**config.mk**
```make
export PLATFORM = ihp-sg13g2
export DESIGN_NAME = alufpu_div
export DESIGN_NICKNAME = d
export VERILOG_FILES = /design/src/rtl/alufpu_div.sv
export SDC_FILE = /design/constraint.sdc
export NUM_CORES = 1
export LEC_CHECK = 0
export BUFFER_PORTS_ARGS = -buffer_cell sg13g2_buf_4
export CAP_MARGIN = 20
export CORE_ASPECT_RATIO = 0.75
export CORE_MARGIN = 20
export CORE_UTILIZATION = 60
export DETAILED_ROUTE_END_ITERATION = 12
export GPL_ROUTABILITY_DRIVEN = 0
export PLACE_DENSITY = 0.82
export SETUP_SLACK_MARGIN = 0.2
export SYNTH_ARGS = -nofsm -noshare
export SYNTH_HDL_FRONTEND = slang
export SYNTH_SLANG_ARGS = --single-unit
```
**constraint.sdc**
```tcl
create_clock -name clk -period 2.53 [get_ports clk]
set_clock_uncertainty 0.15 [all_clocks]
set_input_delay 0.506 -clock clk [delete_from_list [all_inputs] [get_ports clk]]
set_output_delay 0.506 -clock clk [all_outputs]
set_load 0.02 [all_outputs]
```
**src/rtl/alufpu_div.sv**
```systemverilog
// Iterative restoring divider (signed/unsigned); one quotient bit per cycle.
// Latency WIDTH+1 cycles from start, 1 cycle for divide-by-zero (and early-out when ALUFPU_DIV_EARLY_OUT_EN is defined).
// Backpressure: start is only accepted in IDLE; busy stalls the operand path, start while busy is dropped.
module alufpu_div #(
    parameter int WIDTH = 32
) (
    input  logic             clk,
    input  logic             rst_n,
    input  logic             start,
    input  logic             is_signed,
    input  logic [0:WIDTH-1] busA,
    input  logic [0:WIDTH-1] busB,
    output logic             busy,
    output logic             done,
    output logic [0:WIDTH-1] quotient,
    output logic [0:WIDTH-1] remainder,
    output logic             div_by_zero
);

    localparam int CW = (WIDTH > 1) ? $clog2(WIDTH) : 1;
    localparam logic [CW-1:0] LAST = CW'(WIDTH - 1);

    typedef enum logic [1:0] {IDLE, RUN, FIX} state_t;

    state_t           state;
    logic [CW-1:0]    count;
    logic [WIDTH-1:0] part;     // partial remainder magnitude
    logic [WIDTH-1:0] dvd;      // dividend shifting out, quotient shifting in
    logic [WIDTH-1:0] dvs;      // divisor magnitude
    logic             q_neg;
    logic             r_neg;
    logic             dbz;

    logic [WIDTH-1:0] op_a;
    logic [WIDTH-1:0] op_b;
    logic [WIDTH-1:0] mag_a;
    logic [WIDTH-1:0] mag_b;
    logic             sign_a;
    logic             sign_b;
    logic [WIDTH:0]   trial_base;
    logic [WIDTH:0]   trial_diff;
    logic             trial_ok;

    // Operand magnitudes and the trial subtraction of the current step.
    always_comb begin
        op_a       = busA;
        op_b       = busB;
        sign_a     = is_signed & op_a[WIDTH-1];
        sign_b     = is_signed & op_b[WIDTH-1];
        mag_a      = sign_a ? -op_a : op_a;
        mag_b      = sign_b ? -op_b : op_b;
        trial_base = {part, dvd[WIDTH-1]};
        trial_diff = trial_base - {1'b0, dvs};
        // Sign bit of the (WIDTH+1)-bit difference is set only when the divisor did not fit.
        trial_ok   = ~trial_diff[WIDTH];
    end

    // Control FSM, datapath registers and registered outputs.
    always_ff @(posedge clk or negedge rst_n) begin
        if (!rst_n) begin
            state       <= IDLE;
            count       <= '0;
            part        <= '0;
            dvd         <= '0;
            dvs         <= '0;
            q_neg       <= 1'b0;
            r_neg       <= 1'b0;
            dbz         <= 1'b0;
            busy        <= 1'b0;
            done        <= 1'b0;
            quotient    <= '0;
            remainder   <= '0;
            div_by_zero <= 1'b0;
        end else begin
            done <= 1'b0;
            case (state)
                IDLE: begin
                    if (start) begin
                        dvs         <= mag_b;
                        q_neg       <= sign_a ^ sign_b;
                        r_neg       <= sign_a;
                        count       <= '0;
                        busy        <= 1'b1;
                        div_by_zero <= 1'b0;
                        if (mag_b == '0) begin
                            // Parking |A| in the remainder lets FIX's sign fix rebuild busA exactly.
                            dbz   <= 1'b1;
                            part  <= mag_a;
                            dvd   <= '0;
                            state <= FIX;
`ifdef ALUFPU_DIV_EARLY_OUT_EN
                        end else if (mag_b > mag_a) begin
                            dbz   <= 1'b0;
                            part  <= mag_a;
                            dvd   <= '0;
                            state <= FIX;
`endif
                        end else begin
                            dbz   <= 1'b0;
                            part  <= '0;
                            dvd   <= mag_a;
                            state <= RUN;
                        end
                    end
                end
                RUN: begin
                    part  <= trial_ok ? trial_diff[WIDTH-1:0] : trial_base[WIDTH-1:0];
                    dvd   <= {dvd[WIDTH-2:0], trial_ok};
                    count <= count + 1'b1;
                    if (count == LAST) begin
                        state <= FIX;
                    end
                end
                FIX: begin
                    quotient    <= dbz ? '1 : (q_neg ? -dvd : dvd);
                    remainder   <= r_neg ? -part : part;
                    div_by_zero <= dbz;
                    done        <= 1'b1;
                    busy        <= 1'b0;
                    state       <= IDLE;
                end
                default: begin
                    state <= IDLE;
                    busy  <= 1'b0;
                end
            endcase
        end
    end

endmodule
```
[Word level (Yosys, flattened, before mapping)]
Cells that the tools add are included.
Word-level totals
  input port bits: 68
  logic and storage cells: 62
  output and inout port bits: 67
  bits in registers: 173
Operators by class
  add/sub/neg operators: 6
  reduce and logical (&&, ||, !) cells: 9
  bitwise gates (word level): 5
  eq/ne operators: 5
  mux-type cells: 24
Operators by type and width (count)
  $mux 32: 10
  $neg 32->32: 4
  $pmux 32 s2: 2
  $sub 33x32->33: 1
  $logic_not 32->1: 1
  $pmux 5 s2: 1
  $reduce_and 2->1: 5
  $mux 2: 3
  $add 5x1->5 const B: 1
  $eq 5x5->1 const B: 1
  $mux 5: 1
  $mux 1: 4
  $ne 2x2->1 const B: 2
  $pmux 1 s2: 2
  $pmux 2 s2: 1
  $reduce_bool 2->1: 2
  $and 1x1->1: 2
  $eq 2x1->1 const B: 1
  $eq 2x2->1 const B: 1
  $logic_not 2->1: 1
  $not 1->1: 2
  $xor 1x1->1: 1

[Logic depth before layout (Yosys ltp)]
Gate-level depths: netlist (run 1).
  depth in word-level cells: 6
  gate-level depth with buffers: 16
  depth with buffers taken out: 12

[Worst setup path before layout (run 1)]
Ideal clock, no wire load.
  path type: input to register
  start: input busB[30] (netlist bit)
  end: register part[9]
  setup time: 0.118 ns
  required time: 2.262 ns
  path buffers: 2
  setup slack: 0.149 ns
  data arrival time: 2.113 ns
  stages: 12
  cell sequence: or4_1 -> or4_1 -> nor4_2 -> and4_1 -> nand4_1 -> nor3_1 -> nor2b_1 -> buf_1 -> buf_1 -> nand2_1 -> o21ai_1 -> mux2_1
Between the ends
  longest elaborated chain between the ends: 6
RTL lines
  from (decl): RTL line 12  | input logic [0:WIDTH-1] busB,
  $neg 32->32: RTL line 51  | mag_b = sign_b ? -op_b : op_b;
  $mux 32 (*): RTL line 51
  $logic_not 32->1 (*): RTL line 85  | if (mag_b == '0) begin
  $mux 32 (*): RTL line 85
  $mux 32 (*): RTL line 78  | if (start) begin
  $pmux 32 s2 (*): RTL line 76  | case (state)
  to (signal assigned): RTL line 88  | part <= mag_a;
  to (signal assigned): RTL line 107  | part <= trial_ok ? trial_diff[WIDTH-1:0] : trial_base[WIDTH-1:0];
  to (decl): RTL line 27  | logic [WIDTH-1:0] part;
Every way passes the cells marked *; elsewhere a longest branch is shown, timed or not. The select of a mux whose other input is x is not followed.
A chain may end at the register's enable or synchronous reset.

[Worst setup path in the final report (run 1)]
  start: register dvs[14]
  end: register part[2]
Between the ends
  longest elaborated chain between the ends: 3
RTL lines
  from (decl): RTL line 29  | logic [WIDTH-1:0] dvs;
  from (signal assigned): RTL line 79  | dvs <= mag_b;
  $sub 33x32->33: RTL line 53  | trial_diff = trial_base - {1'b0, dvs};
  $mux 32: RTL line 107
  $pmux 32 s2: RTL line 76
No other way between the ends.

==> impl_metrics.ini, run 1 <==
[grt]
antenna_found_initial = 0
top_usage_layer = Metal2
metal3_layer_usage_reported_by_global_route_pct = 20.1
metal2_grt_util_pct = 31.7
grt_start_max_net_pins = 17
grt.overflow.total = 0
global_route_wire_length_before_repair_um = 81500
grt_pass1_vias = 11957
gr-usage-metal4_pct = 0.435
global_route.usage.total_pct = 12.7

[critical_path]
startpoint_type = flop
cells_along_the_critical_path = buf_2 > xor2_1 > or4_1 > nor3_2 > and3_1 > o21ai_1 > and4_1 > buf_1 > or3_2 > a21oi_2 > nor3_2 > buf_2 > buf_8 > buf_1 > and2_1 > a221oi_1 > a21oi_1
cell_with_the_largest_stage_delay_on_the_worst_path = sg13g2_or4_1
crit_path_end_kind = flop
cp.arrival_ps = 2610
crit_type = flop to flop
critPathMaxFanout = 5
critical_path_required_ps = 2620
max_stage_delay_ps = 230

[sta]
fanout_violations = 1
setup_repair_after_global_routing_missed_its_margin = true
final_slew_violations = 0
final_hold_viol_count = 0
setup_tns_ps = 0
period_share_pct = 99.7
final_critical_path_setup_slack_ps = 8.55
setup_violations = 0
transition_time_of_the_tightest_slew_check_pin_ps = 603
timing.fmax_mhz = 397
timing.final.crit_period_ps = 2520
max_slew_margin_pct = 76.0

[clock_network]
cts_inserted_buffers = 49
tritoncts_num_sinks = 173
clock_tree.htree_level_count = 5
clockBufferDepth = 3
cts_tree = done
buffer_cell_driving_the_clock_tree_root = sg13g2_buf_8
cts.clk_slew.worst_paths_ps = 30
worstSkewPairLatency_ps = 370

[placement]
hpwlAfterDp_um = 40900
placed_cells_incl_taps = 1786
portBuffers = 134
place_ws_ps = -13.7

[logic_synthesis]
syn_area_um2 = 21800
synthesis.nets = 1625
ys_seq_area_share_pct = 39.0
synthDistinctLibCells = 39
dominantRegCellSynth = sg13g2_dfrbpq_1
postSynthAreaPerCell_um2 = 14.0
postSynthRegisterBits = 173
syn_inst = 1557
ys.warnings.count = 1

[drt]
route.detailed.drc = 0
drt-metal2-wl_um = 26700
via_per_inst = 6.68
metal3_length_um = 23200
drtAntennaViolNets = 0
drt_iter0_markers = 789
wl_per_cell_um = 28.4
wirelength_um = 54300
drtPass1Iterations = 5
wl_metal4_um = 4310
vias = 12753

[hold_path]
path_category_of_the_worst_min_delay_check = flop to flop

[floorplanning]
placementRows = 42
start_util_pct = 62.5
die_area_um2 = 53200
die_width_um = 260
nWellTaps = 0
dieHeight_um = 205
floorplan.core_area_um2 = 34800
top_level_ports = 135

[run]
maxCapViolCount = 0

[finish]
fin_util_pct = 77.4
ant_cells = 0
layout-drive-gt1-share_pct = 17.3
area.growth.synth_to_final_pct = 24.0
num-fill-cells = 1454
layout_cells_excl_fill = 1910
mostFrequentLayoutCell = sg13g2_buf_1
nNetsFinal = 1967
final_cell_mix = sg13g2_buf_1 (239), sg13g2_o21ai_1 (185), sg13g2_nand2_1 (172)

[pwr]
comb_power_share_pct = 47.1
internal_cell_power_mw = 10.6
switching_share_pct = 34.8
static-leakage-power_nw = 700
power.switching_mw = 5.64
p_per_area_nw_per_um2 = 601
p_clk_share_pct = 17.4
ir_drop_uv = 15500
power.share.sequential_pct = 35.5

[status]
violations_in_the_final_reports = max-fanout violations
status = complete, but fails checks
==> logic make-up after synthesis <==
kind of cell    synth area share (%)
mux                            0.417
simple gates                    23.4
flops                           39.0
buf+inv                         8.16
compound gates                  17.2
xor+xnor                        11.9
==> stage by stage <==
| step | cell area [µm²] | power [mW] | hold WS (ps) |
|---|---|---|---|
| floorplan | 21800 | 10.1 | 121 |
| global placement | 24300 | 11.5 | 125 |
| detailed placement | 24300 | 11.7 | 129 |
| CTS | 26200 | 14.9 | 137 |
| global route | 27000 | 16.9 | 147 |
| finish | 27000 | 16.2 | 135 |
==> cell usage after synthesis (17+ instances only) <==
library cell	number	area (µm²)
sg13g2_nand2b_1	49	445
sg13g2_xor2_1	58	842
sg13g2_a22oi_1	77	835
sg13g2_xnor2_1	120	1740
sg13g2_buf_1	91	660
sg13g2_or3_1	18	229
sg13g2_nor2b_1	41	372
sg13g2_nor2_1	105	762
sg13g2_inv_1	108	588
sg13g2_and2_1	17	154
sg13g2_o21ai_1	185	1680
sg13g2_buf_2	27	245
sg13g2_dfrbpq_1	173	8480
sg13g2_nor3_1	50	454
sg13g2_nand2_1	185	1340
sg13g2_a21oi_1	78	708
sg13g2_nand3_1	25	227
sg13g2_a221oi_1	23	334
sg13g2_nor4_1	29	316
==> routing by layer <==
| metal | share of wire [%] | vias to the layer above |
|---|---|---|
| Metal1 | - | 6096 |
| Metal2 | 49 | 5931 |
| Metal3 | 43 | 718 |
| Metal4 | 7.9 | 8 |
| Metal5 | 0.12 | - |
==> worst max-delay path, delay by kind of cell, from the launching register on <==
family,cells,cell delay (ps)
and+or+nand+nor,7,1020
buffers and inverters,5,430
DFF,1,180
xor gates and xnor gates,1,110
AOI/OAI and AO/OA,4,500
==> sequential cells by signal, indices dropped and copies added (netlist names), 2 cells and up <==
| signal | count |
|---|---|
| dvd | 32 |
| dvs | 32 |
| part | 32 |
| quotient | 32 |
| remainder | 32 |
| count | 5 |
| state | 2 |
==> final timing paths <==
check | startpoint | endpoint | slack (ps) | depth (start not counted)
max in group asynchronous | rst_n | part[25] | 1280 | 4
setup reg to reg | dvs[14] | part[2] | 9 | 17
hold reg to reg | remainder[12] | remainder[12] | 130 | 2
hold / removal | remainder[12] | remainder[12] | 130 | 2
min in group asynchronous | rst_n | quotient[29] | 210 | 1
setup / recovery | dvs[14] | part[2] | 9 | 17
==> final cells by class <==
type | count | area [µm²] | share of cell area, %
Clock inverter | 13 | 70.8 | 0.262
Multi-Input combinational cell | 1140 | 11900 | 44.0
Clock buffer | 49 | 1500 | 5.58
Sequential cell | 173 | 8510 | 31.6
Timing Repair Buffer | 426 | 4430 | 16.4
Inverter | 109 | 595 | 2.21
==> power by group through the flow <==
stage               registers, mW  logic [mW]  clock network (mW)
global placement             5.69        5.85                   0
global route                 5.82        8.19                2.94
finish                       5.75        7.62                2.82
CTS                          5.71        6.34                2.81
floorplan                    5.39        4.71                   0
detailed placement           5.71        6.03                   0
==> what timing repair did <==
item | in CTS | in global routing
resized for setup | 28 | 93
hold endpoints to repair | 0 | 0
setup buffers | 26 | 36
hold buffers | 0 | 0
setup endpoints to repair | 36 | 39
pin swaps | 23 | 64
Note: power is estimated with default switching activity, not from simulation.
==> inputs of run 2 (changes only) <==
--- a/config.mk
+++ b/config.mk
@@ -5,7 +5,7 @@
 export SDC_FILE = /design/constraint.sdc
 export NUM_CORES = 1
 export LEC_CHECK = 0
-export BUFFER_PORTS_ARGS = -buffer_cell sg13g2_buf_4
+export BUFFER_PORTS_ARGS = -buffer_cell sg13g2_buf_2
 export CAP_MARGIN = 20
 export CORE_ASPECT_RATIO = 0.75
 export CORE_MARGIN = 20
==> impl_metrics.ini, run 2 (synthesis gave the netlist of run 1 again) <==
[status]
status = complete, but fails checks
violations_in_the_final_reports = max-fanout violations

[floorplanning]
die_width_um = 260
floorplan.core_area_um2 = 34800
start_util_pct = 62.5
placementRows = 42
top_level_ports = 135
dieHeight_um = 205
die_area_um2 = 53200
nWellTaps = 0

[placement]
place_ws_ps = -26.3
total_cell_area_at_the_placement_stage_um2 = 23500
hpwlAfterDp_um = 40600
portBuffers = 134
placed_cells_incl_taps = 1786

[critical_path]
reg2regPathDepth = 14
critical_path_required_ps = 2640
critPathMaxFanout = 2
startpoint_type = flop
crit_path_end_kind = flop
crit_type = flop to flop
ff2ff_setup_slack_ps = 20
cp.arrival_ps = 2630
timing.rr.start = part[2]
worst_reg2reg_path_endpoint = remainder[0]
worst_setup_path_startpoint = part[2]

[grt]
antenna_found_initial = 0
global_route_wire_length_before_repair_um = 78100
grt_pass1_vias = 11723
global_route.usage.total_pct = 12.2
grt_start_max_net_pins = 17
grt.overflow.total = 0

[drt]
route.detailed.drc = 0
via_per_inst = 6.50
wl_per_cell_um = 27.5
drtAntennaViolNets = 0
vias = 12365
drt_iter0_markers = 774
wirelength_um = 52300
drtPass1Iterations = 5

[pwr]
static-leakage-power_nw = 739
ir_drop_uv = 22000
p_per_area_nw_per_um2 = 609
final_power_mw = 15.9

[hold_path]
timing.hold.worst_endpoint = remainder[19]
timing.hold.worst_path_depth = 2
path_category_of_the_worst_min_delay_check = flop to flop
worstHoldStart = remainder[19]

[clock_network]
cts.clk_slew.worst_paths_ps = 30
clock_tree.htree_level_count = 5
tritoncts_num_sinks = 173
cts_tree = done
cts_inserted_buffers = 49
buffer_cell_driving_the_clock_tree_root = sg13g2_buf_8
clockBufferDepth = 3
worstSkewPairLatency_ps = 390

[sta]
setup_violations = 0
fanout_violations = 1
transition_time_of_the_tightest_slew_check_pin_ps = 655
timing.fmax_mhz = 398
max_slew_margin_pct = 73.9
timing.final.crit_period_ps = 2510
setup_repair_after_global_routing_missed_its_margin = true
final_slew_violations = 0
final.hold.worst_slack_ps = 131
period_share_pct = 99.3
setup_tns_ps = 0
final_critical_path_setup_slack_ps = 16.5
final_hold_viol_count = 0

[finish]
area.growth.synth_to_final_pct = 20.1
multiInputGateArea_um2 = 11900
final_cell_mix = sg13g2_buf_1 (234), sg13g2_o21ai_1 (185), sg13g2_nand2_1 (174)
mostFrequentLayoutCell = sg13g2_buf_1
num-fill-cells = 1503
nNetsFinal = 1960
final_area_um2 = 26100
fin_util_pct = 75.0
layout-drive-gt1-share_pct = 16.7
layout.area.seq_um2 = 8500
layout_cells_excl_fill = 1903
ant_cells = 0

[run]
maxCapViolCount = 0
run 2: cell types whose count changed in the layout (fill, tap and decap cells not counted), moves of 5 or more:
cell,delta
sg13g2_buf_4,-139
sg13g2_buf_2,+137
sg13g2_a21oi_1,+5
sg13g2_a21oi_2,-5
sg13g2_buf_1,-5
sg13g2_dfrbpq_1,+5
sg13g2_dfrbpq_2,-5
run 2: metal layers:
layer | vias to the layer above | routed length (µm) | track usage, %
Metal5 | - | 274 | 0.141
Metal4 | 23 | 3610 | 0.411
Metal3 | 608 | 22700 | 19.6
Metal2 | 5656 | 25700 | 30.1
Metal1 | 6078 | - | -
run 2: where the power goes:
part	switching, mW	internal [mW]
clock network	0.923	1.89
logic	3.95	3.41
registers	0.658	5.08
total	5.53	10.4
run 2: critical path, cell delays in order, from the launching register on:
cell and delay (ps):
sg13g2_dfrbpq_1 190, sg13g2_or3_1 170, sg13g2_or4_1 180, sg13g2_nor3_2 120, sg13g2_nand4_1 130, sg13g2_buf_2 120
sg13g2_nor4_2 120, sg13g2_buf_2 130, sg13g2_nand4_1 160, sg13g2_nor3_2 140, sg13g2_nand2b_2 80, sg13g2_nand3b_1 170
sg13g2_o21ai_1 230, sg13g2_xor2_1 250, sg13g2_o21ai_1 90
run 2: layout make-up:
cell class              instances  share of cell area [%]
multi-input cells            1140                    45.4
flip-flops and latches        173                    32.6
clock buffers                  49                    5.76
repair buffers                419                    13.8
clock inverters                13                   0.271
inverters                     109                    2.28
run 2: worst max-delay path by stage:
stage / to / cells after the start
floorplan: quotient[0] / 14
global placement: dvd[30] / 13
detailed placement: dvd[30] / 13
CTS: remainder[0] / 14
global route: remainder[0] / 14
finish: remainder[0] / 14
run 2: repair_timing:
action / in CTS / in global routing
setup buffers: 15 / 40
pin swaps: 14 / 44
hold buffers: 0 / 0
resized for setup: 24 / 80
setup endpoints to repair: 36 / 41
hold endpoints to repair: 0 / 0
==> inputs of run 3 (changes only) <==
--- a/config.mk
+++ b/config.mk
@@ -9,10 +9,10 @@
 export CAP_MARGIN = 20
 export CORE_ASPECT_RATIO = 0.75
 export CORE_MARGIN = 20
-export CORE_UTILIZATION = 60
+export CORE_UTILIZATION = 65
 export DETAILED_ROUTE_END_ITERATION = 12
 export GPL_ROUTABILITY_DRIVEN = 0
-export PLACE_DENSITY = 0.82
+export PLACE_DENSITY = 0.88
 export SETUP_SLACK_MARGIN = 0.2
 export SYNTH_ARGS = -nofsm -noshare
 export SYNTH_HDL_FRONTEND = slang
==> constraint.sdc (replaced) <==
create_clock -name clk -period 3.1 [get_ports clk]
set_clock_uncertainty 0.15 [all_clocks]
set_input_delay 0.62 -clock clk [delete_from_list [all_inputs] [get_ports clk]]
set_output_delay 0.62 -clock clk [all_outputs]
set_load 0.02 [all_outputs]
==> impl_metrics.ini, run 3 (synthesis gave the netlist of run 1 again) <==
[critical_path]
crit_type = flop to flop
worst_reg2reg_path_endpoint = part[3]
cells_along_the_critical_path = nor2b_2 > a21oi_1 > o21ai_1 > a21oi_1 > o21ai_1 > buf_2 > and4_1 > or3_2 > a21oi_2 > nor3_1 > buf_1 > buf_1 > nand3_1 > xnor2_1 > o21ai_1
crit_top_cell = sg13g2_o21ai_1
max_stage_delay_ps = 220
critical_path_required_ps = 3200
critPathMaxFanout = 7
ff2ff_setup_slack_ps = 280
timing.rr.start = dvs[0]
crit_path_end_kind = flop
cp.arrival_ps = 2920
startpoint_type = flop
reg2regPathDepth = 15
cell_with_the_largest_stage_delay_on_the_worst_path = sg13g2_dfrbpq_1

[finish]
ant_cells = 0
nNetsFinal = 1832
area.growth.synth_to_final_pct = 12.8
layout-drive-gt1-share_pct = 11.9
final_cell_mix = sg13g2_nand2_1 (185), sg13g2_o21ai_1 (185), sg13g2_dfrbpq_1 (173)
num-fill-cells = 1463

[pwr]
power.switching_mw = 4.10
power.share.sequential_pct = 40.5
static-leakage-power_nw = 669
comb_power_share_pct = 40.0
switching_share_pct = 34.8
ir_drop_uv = 10100
p_clk_share_pct = 19.5
internal_cell_power_mw = 7.68
final_power_mw = 11.8
p_per_area_nw_per_um2 = 480

[sta]
transition_time_of_the_tightest_slew_check_pin_ps = 367
final_hold_viol_count = 0
timing.fmax_mhz = 355
setup_repair_after_global_routing_missed_its_margin = true
setup_violations = 0
timing.final.crit_period_ps = 2820
max_slew_margin_pct = 85.4
final_slew_violations = 0
setup_tns_ps = 0
period_share_pct = 91.0
fanout_violations = 1

[floorplanning]
start_util_pct = 66.6
top_level_ports = 135
placementRows = 41
dieHeight_um = 198
die_area_um2 = 49900
floorplan.core_area_um2 = 32700
die_width_um = 251
nWellTaps = 0

[clock_network]
hold_bufs_inserted_after_cts = 0
cts.clk_slew.worst_paths_ps = 30
clock_tree.htree_level_count = 5
buffer_cell_driving_the_clock_tree_root = sg13g2_buf_8
clockBufferDepth = 3
cts_inserted_buffers = 49
cts_tree = done
worstSkewPairLatency_ps = 380
tritoncts_num_sinks = 173

[grt]
grt_pass1_vias = 11615
global_route_wire_length_before_repair_um = 77400
antenna_found_initial = 0
global_route.usage.total_pct = 13.0
grt_start_max_net_pins = 17
grt.overflow.total = 0

[drt]
wl_metal4_um = 3650
drt-metal2-wl_um = 24600
drtAntennaViolNets = 0
route.detailed.drc = 0
wl_per_cell_um = 28.1
drtPass1Iterations = 5
wirelength_um = 49800
vias = 11994
metal3_length_um = 21400
via_per_inst = 6.76
drt_iter0_markers = 937

[placement]
hpwlAfterDp_um = 38600
portBuffers = 134

[run]
maxCapViolCount = 0

[status]
status = complete, but fails checks
violations_in_the_final_reports = max-fanout violations

[hold_path]
path_category_of_the_worst_min_delay_check = flop to flop
worstHoldStart = remainder[1]
timing.hold.worst_path_depth = 2
timing.hold.worst_endpoint = remainder[1]
run 3: changes by cell type in the layout (fill, tap and decap cells not counted), moves of 11 or more:
cell and change:
sg13g2_buf_8 -12, sg13g2_dfrbpq_1 +16, sg13g2_nand2_2 -11, sg13g2_nor4_2 -14
sg13g2_nor4_1 +14, sg13g2_dfrbpq_2 -16, sg13g2_buf_1 -88, sg13g2_nand2_1 +11
sg13g2_buf_2 -27
run 3: worst max path at each step:
stage / start / end / slack, ps / depth (start not counted)
floorplan: busB[30] / part[9] / 610 / 12
global placement: busB[30] / dvd[6] / 180 / 14
detailed placement: busB[30] / dvd[6] / 110 / 14
CTS: dvs[0] / part[3] / 210 / 14
global route: dvs[0] / part[3] / 130 / 15
finish: dvs[0] / part[3] / 280 / 15
run 3: per-layer routing:
layer / share of wire, % / global-route usage (%)
Metal2: 49 / 32.2
Metal3: 43 / 20.4
Metal4: 7.3 / 0.736
Metal5: 0.36 / 0
run 3: worst max-delay path: cells and delay by family, from the launching register on:
| kind | cells | cell delay (ps) |
|---|---|---|
| AO/OA/AOI/OAI | 6 | 840 |
| XOR/XNOR | 1 | 130 |
| buffers and inverters | 3 | 490 |
| flip-flops | 1 | 220 |
| AND/OR/NAND/NOR | 5 | 860 |
run 3: through the flow:
step / cell area [µm²] / setup WS, ps / hold WS [ps] / util [%] / std cells
after floorplan: 21800 / 605 / 121 / - / 1557
after global placement: 22900 / 184 / 120 / 70.0 / 1701
after detailed placement: 22900 / 109 / 126 / 70.0 / 1701
after CTS: 24500 / 209 / 132 / 74.9 / 1764
after global routing: 24500 / 133 / 145 / 75.2 / 1775
final: 24500 / 279 / 126 / 75.2 / 1775
run 3: timing repair:
action,CTS,global route
endpoints found under the setup margin,3,26
pin swaps,0,6
gates resized for setup,1,2
setup buffers,1,11
run 3: area by class of cell:
cell class,instances,area (µm²),share of cell area (%)
Multi-Input combinational cell,1140,11500,46.9
Clock inverter,13,70.8,0.288
Inverter,109,597,2.43
Clock buffer,49,1500,6.13
Timing Repair Buffer,291,2380,9.70
Sequential cell,173,8480,34.5
run 3: power by group through the flow:
stage,sequential [mW],clock (mW),combinational (mW)
global placement,4.73,0,4.33
finish,4.76,2.30,4.71
detailed placement,4.76,0,4.50
floorplan,4.39,0,3.84
global route,4.83,2.41,5.13
CTS,4.74,2.30,4.57
